File: config.mk
export PLATFORM = ihp-sg13g2
export DESIGN_NAME = pipe_fork_stage
export DESIGN_NICKNAME = d
export VERILOG_FILES = /design/src/rtl/pipe_pkg.sv /design/src/rtl/pipe_fork_tracker.sv /design/src/rtl/pipe_fork_stage.sv
export SDC_FILE = /design/constraint.sdc
export NUM_CORES = 1
export LEC_CHECK = 0
export BUFFER_PORTS_ARGS = -buffer_cell sg13g2_buf_2
export CORE_AREA = 20 20 217 162
export DETAILED_ROUTE_END_ITERATION = 7
export DIE_AREA = 0 0 237 182
export HOLD_SLACK_MARGIN = 0.08
export PLACE_DENSITY = 0.57
export SLEW_MARGIN = 20
export SYNTH_ARGS = -nofsm -noshare
export SYNTH_HDL_FRONTEND = slang
export SYNTH_SLANG_ARGS = --single-unit
File: constraint.sdc
create_clock -name clk -period 1.4 [get_ports clk]
set_clock_uncertainty 0.1 [all_clocks]
set_input_delay 0.28 -clock clk [delete_from_list [all_inputs] [get_ports clk]]
set_output_delay 0.28 -clock clk [all_outputs]
set_load 0.1 [all_outputs]
File: src/rtl/pipe_pkg.sv
// Shared pipeline definitions: handshake helper, default widths and the
// stage/opcode enums the CPU pipeline stages are moving onto.
package pipe_pkg;
  localparam int PIPE_DATA_W = 32;

  typedef enum logic [2:0] {
    STAGE_S0,
    STAGE_S1,
    STAGE_S2,
    STAGE_SB3,
    STAGE_WB
  } stage_e;

  typedef enum logic [3:0] {
    OP_NOP,
    OP_ALU,
    OP_LOAD,
    OP_STORE,
    OP_BRANCH,
    OP_SPAWN
  } op_e;

  function automatic logic xfer(input logic valid, input logic ready);
    return valid && ready;
  endfunction
endpackage

File: src/rtl/pipe_fork_tracker.sv
// Per-consumer done bits for the head entry of a fork stage; decides
// per-channel valid and when the head has reached every masked consumer.
module pipe_fork_tracker
  import pipe_pkg::*;
#(
  parameter int NUM_OUT = 2
) (
  input  logic               clk,
  input  logic               reset,
  input  logic               flush,
  input  logic               head_vld,
  input  logic [NUM_OUT-1:0] head_dest,
  input  logic [NUM_OUT-1:0] out_ready,
  output logic [NUM_OUT-1:0] out_valid,
  output logic               retire
);
  logic [NUM_OUT-1:0] r_done;
  logic [NUM_OUT-1:0] w_xfer;
  logic [NUM_OUT-1:0] w_met;

  for (genvar i = 0; i < NUM_OUT; i++) begin : g_ch
    assign out_valid[i] = head_vld && head_dest[i] && !r_done[i] && !flush;
    assign w_xfer[i]    = xfer(out_valid[i], out_ready[i]);
    // A channel is satisfied if it is not a destination, already took the
    // head, or is taking it right now.
    assign w_met[i]     = !head_dest[i] || r_done[i] || w_xfer[i];

    always_ff @(posedge clk) begin
      if (reset || flush || retire) r_done[i] <= 1'b0;
      else if (w_xfer[i])           r_done[i] <= 1'b1;
    end
  end

  assign retire = head_vld && !flush && (&w_met);
endmodule

File: src/rtl/pipe_fork_stage.sv
// Ready/valid stage register with a DEPTH-entry buffer that eagerly forks
// each entry to the consumers named in its destination mask.
module pipe_fork_stage
  import pipe_pkg::*;
#(
  parameter int DATA_W  = PIPE_DATA_W,
  parameter int NUM_OUT = 2,
  parameter int DEPTH   = 2,
  parameter int CNT_W   = $clog2(DEPTH + 1)
) (
  input  logic               clk,
  input  logic               reset,
  input  logic               flush,
  input  logic               in_valid,
  output logic               in_ready,
  input  logic [DATA_W-1:0]  in_data,
  input  logic [NUM_OUT-1:0] in_dest,
  output logic [NUM_OUT-1:0] out_valid,
  input  logic [NUM_OUT-1:0] out_ready,
  output logic [DATA_W-1:0]  out_data,
  output logic [CNT_W-1:0]   count
);
  localparam int PTR_W = $clog2(DEPTH);
  localparam logic [CNT_W-1:0] DEPTH_C = CNT_W'(DEPTH);

  logic [DATA_W-1:0]  r_data [DEPTH];
  logic [NUM_OUT-1:0] r_dest [DEPTH];
  logic [PTR_W-1:0]   r_head, r_tail;
  logic [CNT_W-1:0]   r_count;
  logic [DATA_W-1:0]  r_last;

  logic w_head_vld, w_push, w_retire;

  assign w_head_vld = (r_count != '0);
  // Ready comes from registered occupancy only, so a pop never frees a slot
  // for the same cycle.
  assign in_ready   = (r_count < DEPTH_C) && !reset;
  assign w_push     = xfer(in_valid, in_ready) && !flush && (|in_dest);
  assign count      = r_count;
  assign out_data   = w_head_vld ? r_data[r_head] : r_last;

  pipe_fork_tracker #(.NUM_OUT(NUM_OUT)) u_tracker (
    .clk       (clk),
    .reset     (reset),
    .flush     (flush),
    .head_vld  (w_head_vld),
    .head_dest (r_dest[r_head]),
    .out_ready (out_ready),
    .out_valid (out_valid),
    .retire    (w_retire)
  );

  always_ff @(posedge clk) begin
    if (reset) begin
      for (int i = 0; i < DEPTH; i++) begin
        r_data[i] <= '0;
        r_dest[i] <= '0;
      end
      r_head  <= '0;
      r_tail  <= '0;
      r_count <= '0;
      r_last  <= '0;
    end else begin
      r_last <= out_data;
      if (flush) begin
        r_count <= '0;
        r_tail  <= r_head;
      end else begin
        if (w_push) begin
          r_data[r_tail] <= in_data;
          r_dest[r_tail] <= in_dest;
          r_tail         <= r_tail + PTR_W'(1);
        end
        if (w_retire) r_head <= r_head + PTR_W'(1);
        r_count <= r_count + CNT_W'(w_push) - CNT_W'(w_retire);
      end
    end
  end

  a_no_overflow: assert property (@(posedge clk) disable iff (reset)
    r_count <= DEPTH_C);
  a_no_underflow: assert property (@(posedge clk) disable iff (reset)
    (r_count == '0) |-> !w_retire);
endmodule

File: ihp-sg13g2_excerpts/config.mk
# Excerpt of ihp-sg13g2/config.mk
# The design's config.mk overrides what is set with ?=.
export DONT_USE_CELLS += \
sg13g2_lgcp_1 \
sg13g2_sighold \
sg13g2_slgcp_1 \
sg13g2_dfrbp_2
export CORE_MARGIN ?= 17.5
export PLACE_DENSITY ?= 0.65
export MIN_ROUTING_LAYER    ?= Metal2
export MAX_ROUTING_LAYER    ?= Metal5
File: ihp-sg13g2_excerpts/tech.lef
# Excerpt of ihp-sg13g2/lef/sg13g2_tech.lef
LAYER Metal2
  TYPE ROUTING ;
  DIRECTION VERTICAL ;
  PITCH 0.48 ;
  WIDTH 0.20 ;
END Metal2
LAYER Metal3
  TYPE ROUTING ;
  DIRECTION HORIZONTAL ;
  PITCH 0.42 ;
  WIDTH 0.20 ;
END Metal3
LAYER Metal4
  TYPE ROUTING ;
  DIRECTION VERTICAL ;
  PITCH 0.48 ;
  WIDTH 0.20 ;
END Metal4
LAYER Metal5
  TYPE ROUTING ;
  DIRECTION HORIZONTAL ;
  PITCH 0.42 ;
  WIDTH 0.20 ;
END Metal5
# Excerpt of ihp-sg13g2/lef/sg13g2_stdcell.lef
SITE CoreSite
  CLASS CORE ;
  SIZE 0.48 BY 3.78 ;
END CoreSite
File: ihp-sg13g2_excerpts/setRC.tcl
# Excerpt of ihp-sg13g2/setRC.tcl
# kohm/um and pF/um, for estimates until the routed wires are extracted.
set_layer_rc -layer Metal2 -resistance 2.53519E-03 -capacitance 1.69121E-04
set_layer_rc -layer Metal3 -resistance 1.54329E-03 -capacitance 1.82832E-04
set_layer_rc -layer Metal4 -resistance 6.31424E-04 -capacitance 1.66454E-04
set_layer_rc -layer Metal5 -resistance 6.84051E-04 -capacitance 8.57431E-05
set_wire_rc -signal -resistance 2.07259E-03 -capacitance 1.73072E-04
set_wire_rc -clock -resistance 2.48603E-03 -capacitance 1.44812E-04
File: ihp-sg13g2_excerpts/cells.lib
/* Excerpt of the cell library that the flow read, with its values unchanged. Cells: for some kinds
   of gate, the type with the most total area after synthesis of the first run. Some cells of the
   worst setup path after synthesis of the first run are included. Some of that path's arcs have
   their delay table, with only the index points near the path's slews and loads. The other tables
   are samples, cut to their first index points. Everything else is left out. */
/* ihp-sg13g2/lib/sg13g2_stdcell_typ_1p20V_25C.lib */
library (sg13g2_stdcell_typ_1p20V_25C) {
  delay_model : table_lookup;
  capacitive_load_unit (1,pf);
  leakage_power_unit : "1pW";
  time_unit : "1ns";
  voltage_unit : "1V";
  input_threshold_pct_fall : 50;
  input_threshold_pct_rise : 50;
  nom_temperature : 25;
  nom_voltage : 1.2;
  output_threshold_pct_fall : 50;
  output_threshold_pct_rise : 50;
  slew_lower_threshold_pct_fall : 20;
  slew_lower_threshold_pct_rise : 20;
  slew_upper_threshold_pct_fall : 80;
  slew_upper_threshold_pct_rise : 80;
  operating_conditions (sg13g2_stdcell_typ_1p20V_25C) {
    process : 1;
    temperature : 25;
    voltage : 1.2;
  }
  lu_table_template (TIMING_DELAY_7x7ds1) {
    variable_1 : input_net_transition;
    variable_2 : total_output_net_capacitance;
  }
  power_lut_template (passive_POWER_7x1ds1) {
    variable_1 : input_transition_time;
  }
  cell (sg13g2_a21oi_1) {
    area : 9.072;
    pin (Y) {
      direction : "output";
      function : "!((A1*A2)+B1)";
      timing () {
        related_pin : "A2";
        timing_sense : negative_unate;
        timing_type : combinational;
        cell_fall (TIMING_DELAY_7x7ds1) {
          index_1 ("1.263, 2.5074");
          index_2 ("0.001, 0.0234");
          values ( \
            "0.200996, 0.46861", \
            "0.265774, 0.637842" \
          );
        }
      }
    }
    pin (A1) {
      direction : "input";
      capacitance : 0.00301392;
    }
    pin (A2) {
      direction : "input";
      capacitance : 0.00304949;
    }
    pin (B1) {
      direction : "input";
      capacitance : 0.00287829;
    }
  }
  cell (sg13g2_buf_8) {
    area : 23.5872;
    cell_leakage_power : 692.69;
    pin (X) {
      direction : "output";
      function : "A";
    }
    pin (A) {
      direction : "input";
      capacitance : 0.00856578;
    }
  }
  cell (sg13g2_dfrbpq_1) {
    area : 48.9888;
    cell_leakage_power : 510.516;
    pin (Q) {
      direction : "output";
      function : "IQ";
      timing () {
        related_pin : "CLK";
        timing_sense : non_unate;
        timing_type : rising_edge;
        cell_rise (TIMING_DELAY_7x7ds1) {
          index_1 ("0.0186, 0.0966");
          index_2 ("0.108, 0.18");
          values ( \
            "0.456284, 0.655461", \
            "0.494267, 0.693571" \
          );
        }
      }
    }
    pin (CLK) {
      direction : "input";
      capacitance : 0.00276968;
      internal_power () {
        rise_power (passive_POWER_7x1ds1) {
          index_1 ("0.0186, 0.0966");
          values ( \
            "0.0110468, 0.0106605" \
          );
        }
      }
    }
    pin (D) {
      direction : "input";
      capacitance : 0.00141962;
    }
    pin (RESET_B) {
      direction : "input";
      capacitance : 0.00508666;
    }
    ff (IQ,IQN) {
      clear : "RESET_B'";
      clocked_on : "CLK";
      next_state : "D";
    }
  }
  cell (sg13g2_mux2_1) {
    area : 18.144;
    cell_leakage_power : 246.339;
    pin (X) {
      direction : "output";
      function : "(!S*A0)+(S*A1)";
    }
    pin (A0) {
      direction : "input";
      capacitance : 0.00278055;
    }
    pin (A1) {
      direction : "input";
      capacitance : 0.00288461;
    }
    pin (S) {
      direction : "input";
      capacitance : 0.00505031;
    }
  }
  cell (sg13g2_nand2b_1) {
    area : 9.072;
    cell_leakage_power : 128.618;
    pin (Y) {
      direction : "output";
      function : "!(!A_N*B)";
    }
    pin (A_N) {
      direction : "input";
      capacitance : 0.00224218;
    }
    pin (B) {
      direction : "input";
      capacitance : 0.00302537;
    }
  }
  cell (sg13g2_nor2_1) {
    area : 7.2576;
    pin (Y) {
      direction : "output";
      function : "!(A+B)";
      timing () {
        related_pin : "A";
        timing_sense : negative_unate;
        timing_type : combinational;
        cell_fall (TIMING_DELAY_7x7ds1) {
          index_1 ("0.3294, 0.6408");
          index_2 ("0.001, 0.0234");
          values ( \
            "0.0866908, 0.21205", \
            "0.113926, 0.290583" \
          );
        }
      }
      timing () {
        related_pin : "B";
        timing_sense : negative_unate;
        timing_type : combinational;
        cell_rise (TIMING_DELAY_7x7ds1) {
          index_1 ("0.0966, 0.174, 0.3294");
          index_2 ("0.001, 0.0234");
          values ( \
            "0.0583183, 0.203188", \
            "0.0706742, 0.236449", \
            "0.0875366, 0.294866" \
          );
        }
      }
    }
    pin (A) {
      direction : "input";
      capacitance : 0.00304068;
    }
    pin (B) {
      direction : "input";
      capacitance : 0.00291906;
    }
  }
  cell (sg13g2_nor4_1) {
    area : 10.8864;
    pin (Y) {
      direction : "output";
      function : "!(A+B+C+D)";
      timing () {
        related_pin : "C";
        timing_sense : negative_unate;
        timing_type : combinational;
        cell_rise (TIMING_DELAY_7x7ds1) {
          index_1 ("0.0966, 0.174, 0.3294");
          index_2 ("0.0648, 0.108");
          values ( \
            "0.877756, 1.38513", \
            "0.902999, 1.41077", \
            "0.954189, 1.46602" \
          );
        }
      }
    }
    pin (A) {
      direction : "input";
      capacitance : 0.00298675;
    }
    pin (B) {
      direction : "input";
      capacitance : 0.003003;
    }
    pin (C) {
      direction : "input";
      capacitance : 0.00297233;
    }
    pin (D) {
      direction : "input";
      capacitance : 0.00283259;
    }
  }
  cell (sg13g2_o21ai_1) {
    area : 9.072;
    cell_leakage_power : 126.64;
    pin (Y) {
      direction : "output";
      function : "!((A1+A2)*B1)";
    }
    pin (A1) {
      direction : "input";
      capacitance : 0.00337155;
    }
    pin (A2) {
      direction : "input";
      capacitance : 0.0033406;
    }
    pin (B1) {
      direction : "input";
      capacitance : 0.00320963;
    }
  }
}
* Use of the excerpt's cells after synthesis of the first run
Instances and area:
- dfrbpq_1 | number 107, total area 5241.8 um2
- mux2_1 | number 67, total area 1215.6 um2
- o21ai_1 | number 69, total area 626.0 um2
- nand2b_1 | number 68, total area 616.9 um2
- buf_8 | number 14, total area 330.2 um2
- nor2_1 | number 10, total area 72.6 um2
- a21oi_1 | number 3, total area 27.2 um2
- nor4_1 | number 2, total area 21.8 um2
- types not in the excerpt (19) | number 143, total area 1251.9 um2
- total | number 483, total area 9404.0 um2

* Worst setup path after synthesis of the first run, arc by arc
Ideal clock, no wire load.
Start of the path: path kind reg-to-reg, launch clock arrival 0.0000 ns
Arcs:
- dfrbpq_1 | arc CLK -> Q, edge in and out rise -> rise, slew at the input 0.0000 ns, load 0.1175 pF, cell delay 0.4734 ns
- nor2_1 | arc A -> Y, edge in and out rise -> fall, slew at the input 0.4804 ns, load 0.0059 pF, cell delay 0.1329 ns
- nor4_1 | arc C -> Y, edge in and out fall -> rise, slew at the input 0.1003 ns, load 0.1031 pF, cell delay 1.3288 ns
- a21oi_1 | arc A2 -> Y, edge in and out rise -> fall, slew at the input 1.7222 ns, load 0.0028 pF, cell delay 0.2501 ns
- nor2_1 | arc B -> Y, edge in and out fall -> rise, slew at the input 0.1998 ns, load 0.0014 pF, cell delay 0.0766 ns
End of the path: data arrival time 2.2618 ns, required time 1.1704 ns, slack -1.0914 ns

==> reports/qor.yml, run 1 <==
outcome:
  status: "complete, but fails checks"
  violations: "fanout limit, setup timing"
die:
  coreArea_sq_mm: 0.0268
  start_util: 0.351
  taps: 0
  ioPinCount: 77
  rows: 36
  die_width_microns: 237
  die-area_sq_mm: 0.0431
  die_height_microns: 182
sta:
  drv_fanout: 1
  setup_slack_ns: -0.137
  slew_headroom: 0.913
  hold_viol: 0
  setup_viol: 34
  max_freq_mhz: 650
  post-route-period-util: 1.10
  grt_setup_unrepaired: "true"
  worst_pin_slew_ns: 0.218
  finalCriticalPeriod_ns: 1.54
  report.final.slew_viol_count: 0
cells_and_area:
  area_delta_synth_final_pct: 52.9
  diodes: 0
  drive_above_1_share: 0.224
  final_area_sq_mm: 0.0144
  utilization: 0.537
  nets: 826
yosys:
  yosysTopAreaCell: "dfrbpq_1"
  synth_seq_cells: 107
  synth-main-ff-cell: "dfrbpq_1"
  ys_types: 27
  ys.warnings.count: 1
  synth_top_cell_area_share: 0.557
  avgSynthCellArea_sq_um: 19.5
  synth_cells: 483
  syn_area_sq_mm: 0.00940
  seq_area_frac_synth: 0.557
  synth.area.top_cells: "dfrbpq_1 (56%), mux2_1 (13%), o21ai_1 (6.7%), nand2b_1 (6.6%), nand2_1 (5.2%)"
cts:
  cts_buffers: 17
  htree_levels: 4
  clk_latency_ns: 0.30
  cts_tree: "done"
  cts_buffer_depth: 2
  clock-root-buffer: "buf_8"
  path_clk_slew_ns: 0.03
  cts.sinks: 107
drt:
  drt.antenna.violating_nets: 0
  via_per_inst: 4.89
  first_pass_iters: 4
  finalWirelength_microns: 17800
  avgRoutedWirePerCell_microns: 22.3
  via_count: 3904
  drt-initial-drc-count: 125
  drc: 0
power_and_ir_drop:
  cellPowerDensity_mw_per_mm2: 531
  ir_drop_uv: 19600
  p_leak_nw: 919
flow_run:
  max-cap-violations: 0
placement:
  dpl.hpwl_microns: 13400
  gp_congestion: 0.505
  numPortBuffers: 76
  placed_area_sq_mm: 0.0124
global_route:
  overflow: 0
  grt_pass1_vias: 4341
  antenna_found_initial: 0
  grt_pass1_wl_microns: 27800
  track_usage: 0.0558
  grt_max_degree: 17
setup_path:
  arrival_ns: 1.16
  path_max_fanout: 7
  crit_type: "reg -> out"
  critPathCaptureType: "output port"
  required_ns: 1.02
  startpoint_type: "register"
min_path:
  hp-class: "reg -> reg"
==> where the power goes <==
group          switching (W)  internal [W]  total, W
clock network       0.000898       0.00180   0.00270
logic               0.000298      0.000386  0.000685
registers          0.0000231       0.00423   0.00426
==> cell usage after synthesis (2+ instances only) <==
library cell,n
a21oi_1,3
buf_1,20
buf_16,2
buf_4,2
buf_8,14
dfrbpq_1,107
inv_1,3
mux2_1,67
nand2_1,68
nand2b_1,68
nor2_1,10
nor2b_1,34
nor4_1,2
o21ai_1,69
or2_1,2
==> final timing paths <==
| path | cells past startpoint | start | end | slack [ns] |
|---|---|---|---|---|
| max | 5 | register | out_data[16] | -0.14 |
| min | 2 | r_data[1][31] | r_data[1][31] | 0.20 |
| max reg2reg | 7 | register | register | 0.11 |
| min reg2reg | 2 | r_data[1][31] | r_data[1][31] | 0.20 |
==> through the flow <==
stage                     hold slack [ns]  setup WS (ns)  TNS, ns  total power, W  cells
after global placement              0.187         0.0234        0         0.00486    690
after CTS                           0.201         -0.153    -4.11         0.00770    785
after floorplan                     0.177         -0.251   -0.771         0.00466    589
final                               0.198         -0.137    -3.72         0.00764    799
after global routing                0.208         -0.216    -6.23         0.00786    799
after detailed placement            0.190        -0.0269   -0.121         0.00487    690
==> logic make-up after synthesis <==
kind of cell           after synthesis  share of synthesized area
AND/OR/NAND/NOR                    191                      0.172
XOR/XNOR                             2                    0.00309
buffers and inverters               41                     0.0650
other                                1                   0.000772
flip-flops                         107                      0.557
multiplexers                        67                      0.129
AO/OA/AOI/OAI                       74                     0.0720
==> what timing repair did <==
| item | 4_1_cts | 5_1_grt |
|---|---|---|
| cloned | 0 | 0 |
| endpoints found under the hold margin | 70 | 0 |
| pin swaps | 3 | 4 |
| setup buffers | 27 | 16 |
| setup endpoints to repair | 34 | 89 |
| gates resized for setup | 15 | 16 |
| hold buffers | 36 | 0 |
==> sequential cells by signal (all words and copies together), names as in the netlist, named ones only <==
register,count
u_tracker.r_done,2
r_dest,4
r_data,64
r_last,32
count,2
r_tail,1
r_head,1
==> placed cells by master, fill, tap and decap left out <==
cell type        n
xnor2_1          1
mux2_2          32
inv_1            6
nor2b_2          1
nand3b_1         1
a21o_1           1
buf_4            6
dfrbpq_1       104
buf_2           46
tiehi          107
o21ai_1         69
a22oi_1          1
dlygate4sd2_1    2
dlygate4sd3_1   34
nor2_1           7
nor2_2           3
inv_2            2
mux2_1          35
xor2_1           1
nand2b_1        68
dfrbpq_2         3
buf_16          52
nor3_2           1
or2_1            2
nand3_1          1
nor4_2           3
nor2b_1         34
a21oi_1          3
buf_8           29
buf_1           74
nand2_1         68
nor3_1           1
and2_2           1
==> critical path: stages, from the launching register on <==
cell,delay (ns)
dfrbpq_2,0.22
buf_8,0.10
buf_8,0.09
mux2_1,0.17
mux2_2,0.17
buf_16,0.10
==> layer usage <==
metal   track usage  vias to the layer above  wire [microns]
Metal1            -                     2190               -
Metal2        0.129                     1692            9590
Metal3       0.0965                       22            8100
Metal4            0                        0             119
Metal5            0                        -               0
==> layout make-up <==
| class | instances | area [sq um] |
|---|---|---|
| Sequential cell | 107 | 5250 |
| Multi-Input combinational cell | 334 | 3640 |
| Clock inverter | 5 | 27.2 |
| Fill cell | 1442 | 12400 |
| Timing Repair Buffer | 216 | 3850 |
| Clock buffer | 27 | 822 |
| Inverter | 3 | 20.0 |
| Tie cell | 107 | 777 |
Power figures use the tool's default switching activity.
==> run 2: changes to the inputs <==
--- a/config.mk
+++ b/config.mk
@@ -10,7 +10,8 @@
 export DETAILED_ROUTE_END_ITERATION = 7
 export DIE_AREA = 0 0 237 182
 export HOLD_SLACK_MARGIN = 0.08
-export PLACE_DENSITY = 0.57
+export PLACE_DENSITY = 0.55
+export SETUP_SLACK_MARGIN = 0.3
 export SLEW_MARGIN = 20
 export SYNTH_ARGS = -nofsm -noshare
 export SYNTH_HDL_FRONTEND = slang
==> constraint.sdc (replaced) <==
create_clock -name clk -period 1.8 [get_ports clk]
set_clock_uncertainty 0.1 [all_clocks]
set_input_delay 0.36 -clock clk [delete_from_list [all_inputs] [get_ports clk]]
set_output_delay 0.36 -clock clk [all_outputs]
set_load 0.1 [all_outputs]
==> reports/qor.yml, run 2 (synthesis gave the netlist of run 1 again) <==
sta:
  max_freq_mhz: 597
  holdWs_ns: 0.126
  report.final.slew_viol_count: 0
  worst_pin_slew_ns: 0.239
  fin_tns_setup_ns: 0
  drv_fanout: 1
  hold_viol: 0
  grt_setup_unrepaired: "true"
  post-route-period-util: 0.931
  setup_viol: 0
  finalCriticalPeriod_ns: 1.68
  slew_headroom: 0.905
cells_and_area:
  diodes: 0
  drive_above_1_share: 0.222
  mostFrequentLayoutCell: "tiehi"
  layout_common_cells: "tiehi (107), dfrbpq_1 (104), buf_1 (84), o21ai_1 (69)"
  reg.largest.list: "r_data x64, r_last x32, r_dest x4"
  largest_reg_flops: 64
  fill_cells: 1512
  area_delta_synth_final_pct: 41.3
  top_register: "r_data"
  nets: 794
min_path:
  hp-class: "in -> reg"
  min_to: "r_data[0][16]"
  hp-start: "in_data[16]"
  min_path_cells: 3
setup_path:
  cp_slowest_stage_delay_ns: 0.27
  worstReg2RegEnd: "r_last[23]"
  cp_cell_sequence: "buf_8, buf_8, mux2_1, mux2_2, buf_16"
  arrival_ns: 1.22
  slowest_stage: "dfrbpq_2"
  required_ns: 1.34
  crit_path_frequent_cell: "buf_8"
  path_max_fanout: 7
  critPathCaptureType: "output port"
  reg2reg_setup_slack_ns: 0.14
  startpoint_type: "register"
  crit_type: "reg -> out"
  r2r_cells: 14
drt:
  drt.antenna.violating_nets: 0
  first_pass_iters: 4
  drt-initial-drc-count: 137
  via_per_inst: 4.92
  via_count: 3772
  avgRoutedWirePerCell_microns: 23.5
  finalWirelength_microns: 18000
  drc: 0
cts:
  clock-root-buffer: "buf_8"
  cts_tree: "done"
  cts_buffers: 17
  clk_latency_ns: 0.30
  hold_buffers: 0
  cts_buffer_depth: 2
  htree_levels: 4
  cts.sinks: 107
  path_clk_slew_ns: 0.03
placement:
  gp_congestion: 0.510
  numPortBuffers: 76
  dpl.hpwl_microns: 13600
global_route:
  grt_max_degree: 17
  overflow: 0
  antenna_found_initial: 0
  grt_pass1_wl_microns: 27200
  track_usage: 0.0554
  grt_pass1_vias: 4132
power_and_ir_drop:
  ir_drop_uv: 19500
  power_frac_comb: 0.077
  clkPwrFrac: 0.360
  p_total_w: 0.00588
  power.share.switching: 0.163
  p_leak_nw: 956
  p_seq_frac: 0.563
  intPower_w: 0.00493
  p_switching_w: 0.000957
  cellPowerDensity_mw_per_mm2: 443
die:
  die-area_sq_mm: 0.0431
  coreArea_sq_mm: 0.0268
  die_height_microns: 182
  start_util: 0.351
  die_width_microns: 237
  ioPinCount: 77
  taps: 0
  rows: 36
flow_run:
  max-cap-violations: 0
outcome:
  violations: "fanout limit"
  status: "complete, but fails checks"
-- run 2: cell count changes in the layout (fill, tap and decap cells not counted), sizes merged --
| cell | before | now |
|---|---|---|
| dlygate4sd3 | 34 | 0 |
| buf | 207 | 211 |
| dlygate4sd2 | 2 | 0 |
-- run 2: stage by stage --
| stage | setup WS [ns] | instance area [sq um] | std cells | utilization |
|---|---|---|---|---|
| 2_1_floorplan | 0.149 | 10300 | 589 | - |
| 3_3_place_gp | 0.120 | 11500 | 680 | 0.429 |
| 3_5_place_dp | 0.111 | 11500 | 680 | 0.429 |
| 4_1_cts | 0.107 | 12900 | 735 | 0.481 |
| 5_1_grt | 0.0575 | 13300 | 767 | 0.496 |
| 6_report | 0.124 | 13300 | 767 | 0.496 |
-- run 2: routing by layer --
layer | track usage | routed length, microns | vias up
Metal5 | 0 | 0 | -
Metal4 | 0 | 39 | 0
Metal3 | 0.0959 | 8150 | 16
Metal2 | 0.128 | 9800 | 1630
Metal1 | - | - | 2126
-- run 2: final cells by class --
class / count / area (sq um) / share of cell area
flip-flops and latches: 107 / 5250 / 0.395
multi-input cells: 334 / 3630 / 0.273
repair buffers: 184 / 2770 / 0.208
inverters: 3 / 20.0 / 0.00150
tie cells: 107 / 777 / 0.0584
clock buffers: 27 / 822 / 0.0618
clock inverters: 5 / 27.2 / 0.00205
-- run 2: worst max-delay path by stage --
stage               slack [ns]  cells after the start                   to      from
global route              0.06                      5          out_data[1]  register
global placement          0.12                      7         r_data[1][6]     reset
detailed placement        0.11                      7         r_data[1][7]     reset
floorplan                 0.15                      4  u_tracker.r_done[0]  count[0]
CTS                       0.11                      4         out_data[15]  register
finish                    0.12                      5          out_data[1]  register
-- run 2: worst max-delay path, delay by kind of cell, from the launching register on --
kind     cells  cell delay [ns]
buf+inv      3             0.31
flops        1             0.27
mux          2             0.35
-- run 2: repair_timing --
item,in CTS,in global routing
setup endpoints to repair,38,40
resized for setup,56,16
setup buffers,23,32
pin swaps,3,5
-- run 2: power by group through the flow --
| stage | registers, W | clock network [W] | logic (W) |
|---|---|---|---|
| 2_1_floorplan | 0.00334 | 0 | 0.000283 |
| 3_3_place_gp | 0.00334 | 0 | 0.000389 |
| 3_5_place_dp | 0.00334 | 0 | 0.000393 |
| 4_1_cts | 0.00331 | 0.00216 | 0.000436 |
| 5_1_grt | 0.00331 | 0.00225 | 0.000488 |
| 6_report | 0.00331 | 0.00212 | 0.000454 |
==> run 3: changes to the inputs <==
--- a/config.mk
+++ b/config.mk
@@ -6,13 +6,14 @@
 export NUM_CORES = 1
 export LEC_CHECK = 0
 export BUFFER_PORTS_ARGS = -buffer_cell sg13g2_buf_2
-export CORE_AREA = 20 20 217 162
+export CORE_AREA = 20 20 218 162
 export DETAILED_ROUTE_END_ITERATION = 7
-export DIE_AREA = 0 0 237 182
+export DIE_AREA = 0 0 238 182
 export HOLD_SLACK_MARGIN = 0.08
-export PLACE_DENSITY = 0.55
+export PLACE_DENSITY = 0.56
 export SETUP_SLACK_MARGIN = 0.3
 export SLEW_MARGIN = 20
 export SYNTH_ARGS = -nofsm -noshare
 export SYNTH_HDL_FRONTEND = slang
+export SYNTH_HIERARCHICAL = 1
 export SYNTH_SLANG_ARGS = --single-unit
==> reports/qor.yml, run 3 <==
outcome:
  status: "complete, but fails checks"
  violations: "fanout limit, setup timing"
cells_and_area:
  nets: 726
  diodes: 0
  layout_common_cells: "tiehi (107), mux2_1 (104), nor2b_1 (104), dfrbpq_1 (104), buf_1 (65)"
  fill_cells: 1451
  mostFrequentLayoutCell: "tiehi"
  reg.largest.list: "r_data x64, r_last x32, r_dest x4"
  largest_reg_flops: 64
  top_register: "r_data"
  fin_cells: 689
  area_delta_synth_final_pct: 42.6
  drive_above_1_share: 0.244
setup_path:
  cp_slowest_stage_delay_ns: 0.19
  crit_type: "reg -> reg"
  critPathCaptureType: "register"
  cp_cell_sequence: "nor2_2, buf_1, buf_1, buf_1, buf_1, buf_2, buf_2, buf_2, buf_2, buf_2, buf_1, buf_1, buf_1, buf_1, buf_1, buf_1, buf_1, buf_1, nand4_1, nand3_1"
  slowest_stage: "dfrbpq_2"
  path_max_fanout: 2
  reg2reg_setup_slack_ns: -0.08
  arrival_ns: 1.95
  crit_path_frequent_cell: "buf_1"
  required_ns: 1.88
  path_buf_inv: 17
  startpoint_type: "register"
  r2r_cells: 20
  cp.depth: 20
  cpLargestDelayFamily: "buffers and inverters"
yosys:
  synth.area.top_cells: "dfrbpq_1 (55%), mux2_1 (26%), nor2b_1 (10%), buf_16 (1.4%), buf_8 (1.2%)"
  synth-xor-area-share: 0.00305
  ys.warnings.count: 4
  seq_area_frac_synth: 0.551
  syn_area_sq_mm: 0.00951
  synth_top_cell_area_share: 0.551
  yosysTopAreaCell: "dfrbpq_1"
  synth-main-ff-cell: "dfrbpq_1"
  yosysMostFrequentCell: "mux2_1"
  synth_simple_gate_area_share: 0.132
  synth_compound_area_frac: 0.00668
  synth.mux.area_fraction: 0.256
  avgSynthCellArea_sq_um: 22.7
  synth_cells: 419
  synth_common_cells: "mux2_1 (134), dfrbpq_1 (107), nor2b_1 (105), buf_1 (10), nor2_1 (10)"
  ys_types: 28
  synth_seq_cells: 107
  synth_comb_area_leader: "multiplexers"
global_route:
  grt_pass1_vias: 3960
  overflow: 0
  grt_pass1_wl_microns: 27000
  track_usage: 0.0544
  grt_max_degree: 17
  antenna_found_initial: 0
placement:
  numPortBuffers: 76
  pre_cts_ws_ns: 0.196
  gp_congestion: 0.510
  placed_cells: 616
  dpl.hpwl_microns: 12800
flow_run:
  max-cap-violations: 0
drt:
  drc: 0
  first_pass_iters: 4
  via_per_inst: 5.17
  via_count: 3563
  drt-initial-drc-count: 109
  finalWirelength_microns: 17700
  avgRoutedWirePerCell_microns: 25.6
  drt.antenna.violating_nets: 0
sta:
  report.final.slew_viol_count: 0
  post-route-period-util: 1.04
  drv_fanout: 1
  fin_tns_setup_ns: -0.0780
  hold_viol: 0
  setup_slack_ns: -0.0780
  max_freq_mhz: 532
  finalCriticalPeriod_ns: 1.88
  grt_setup_unrepaired: "true"
  holdWs_ns: 0.161
  worst_pin_slew_ns: 0.287
  slew_headroom: 0.885
  setup_viol: 1
die:
  coreArea_sq_mm: 0.0269
  taps: 0
  start_util: 0.353
  die_height_microns: 182
  die-area_sq_mm: 0.0433
  die_width_microns: 238
  ioPinCount: 77
  rows: 36
power_and_ir_drop:
  p_total_w: 0.00584
  cellPowerDensity_mw_per_mm2: 431
  p_leak_nw: 964
  ir_drop_uv: 9300
cts:
  clk_latency_ns: 0.30
  cts_tree: "done"
  cts_buffer_depth: 2
  htree_levels: 4
  cts_buffers: 17
  clock-root-buffer: "buf_8"
  path_clk_slew_ns: 0.03
  cts.sinks: 107
min_path:
  hp-class: "in -> reg"
  min_path_cells: 2
## run 3: worst register-to-register path: stages, from the launching register on
cell	delay [ns]
dfrbpq_2	0.19
nor2_2	0.07
buf_1	0.08
buf_1	0.07
buf_1	0.07
buf_1	0.07
buf_2	0.08
buf_2	0.07
buf_2	0.07
buf_2	0.07
buf_2	0.07
buf_1	0.06
buf_1	0.07
buf_1	0.07
buf_1	0.07
buf_1	0.08
buf_1	0.08
buf_1	0.07
buf_1	0.07
nand4_1	0.14
nand3_1	0.06
## run 3: what timing repair did
action	CTS	global route
setup buffers	37	14
endpoints found under the setup margin	37	39
pin swaps	3	7
gates cloned	0	0
hold buffers	0	0
resized for setup	58	31
## run 3: cell type report
| cell class | count | area (sq um) | area share |
|---|---|---|---|
| multi-input cells | 278 | 3860 | 0.285 |
| clock inverters | 5 | 27.2 | 0.00201 |
| inverters | 4 | 27.2 | 0.00201 |
| repair buffers | 171 | 2860 | 0.211 |
| clock buffers | 17 | 749 | 0.0553 |
| flip-flops and latches | 107 | 5250 | 0.387 |
| tie cells | 107 | 777 | 0.0573 |
## run 3: worst paths after layout
check | startpoint | end
setup / recovery | count[1] | count[1]
hold / removal | in_data[11] | r_data[0][11]
setup reg to reg | count[1] | count[1]
hold reg to reg | r_head | r_tail
## run 3: where the power goes
part	internal, W	switching [W]	total (W)
Combinational	0.000261	0.000237	0.000498
Clock	0.00134	0.000692	0.00203
Sequential	0.00330	0.0000173	0.00331
Total	0.00490	0.000947	0.00584
## run 3: cells by family (layout without fill, tap and decap cells)
group	count (synthesis)	count (layout)
AO/OA/AOI/OAI	7	7
buffers and inverters	32	197
XOR/XNOR	2	2
multiplexers	134	134
flip-flops	107	107
other	2	107
AND/OR/NAND/NOR	135	135
## run 3: metal layers
layer / share of wire / global-route usage / wire, microns / vias to the layer above
Metal1: - / - / - / 1931
Metal2: 0.54 / 0.131 / 9580 / 1597
Metal3: 0.45 / 0.0905 / 7900 / 35
Metal4: 0.0096 / 0.000404 / 170 / 0
Metal5: 0 / 0 / 0 / -
## run 3: metrics by stage
stage          utilization  cell area, sq um
2_1_floorplan            -             10400
3_3_place_gp         0.430             11600
3_5_place_dp         0.430             11600
4_1_cts              0.485             13100
5_1_grt              0.504             13600
6_report             0.504             13600
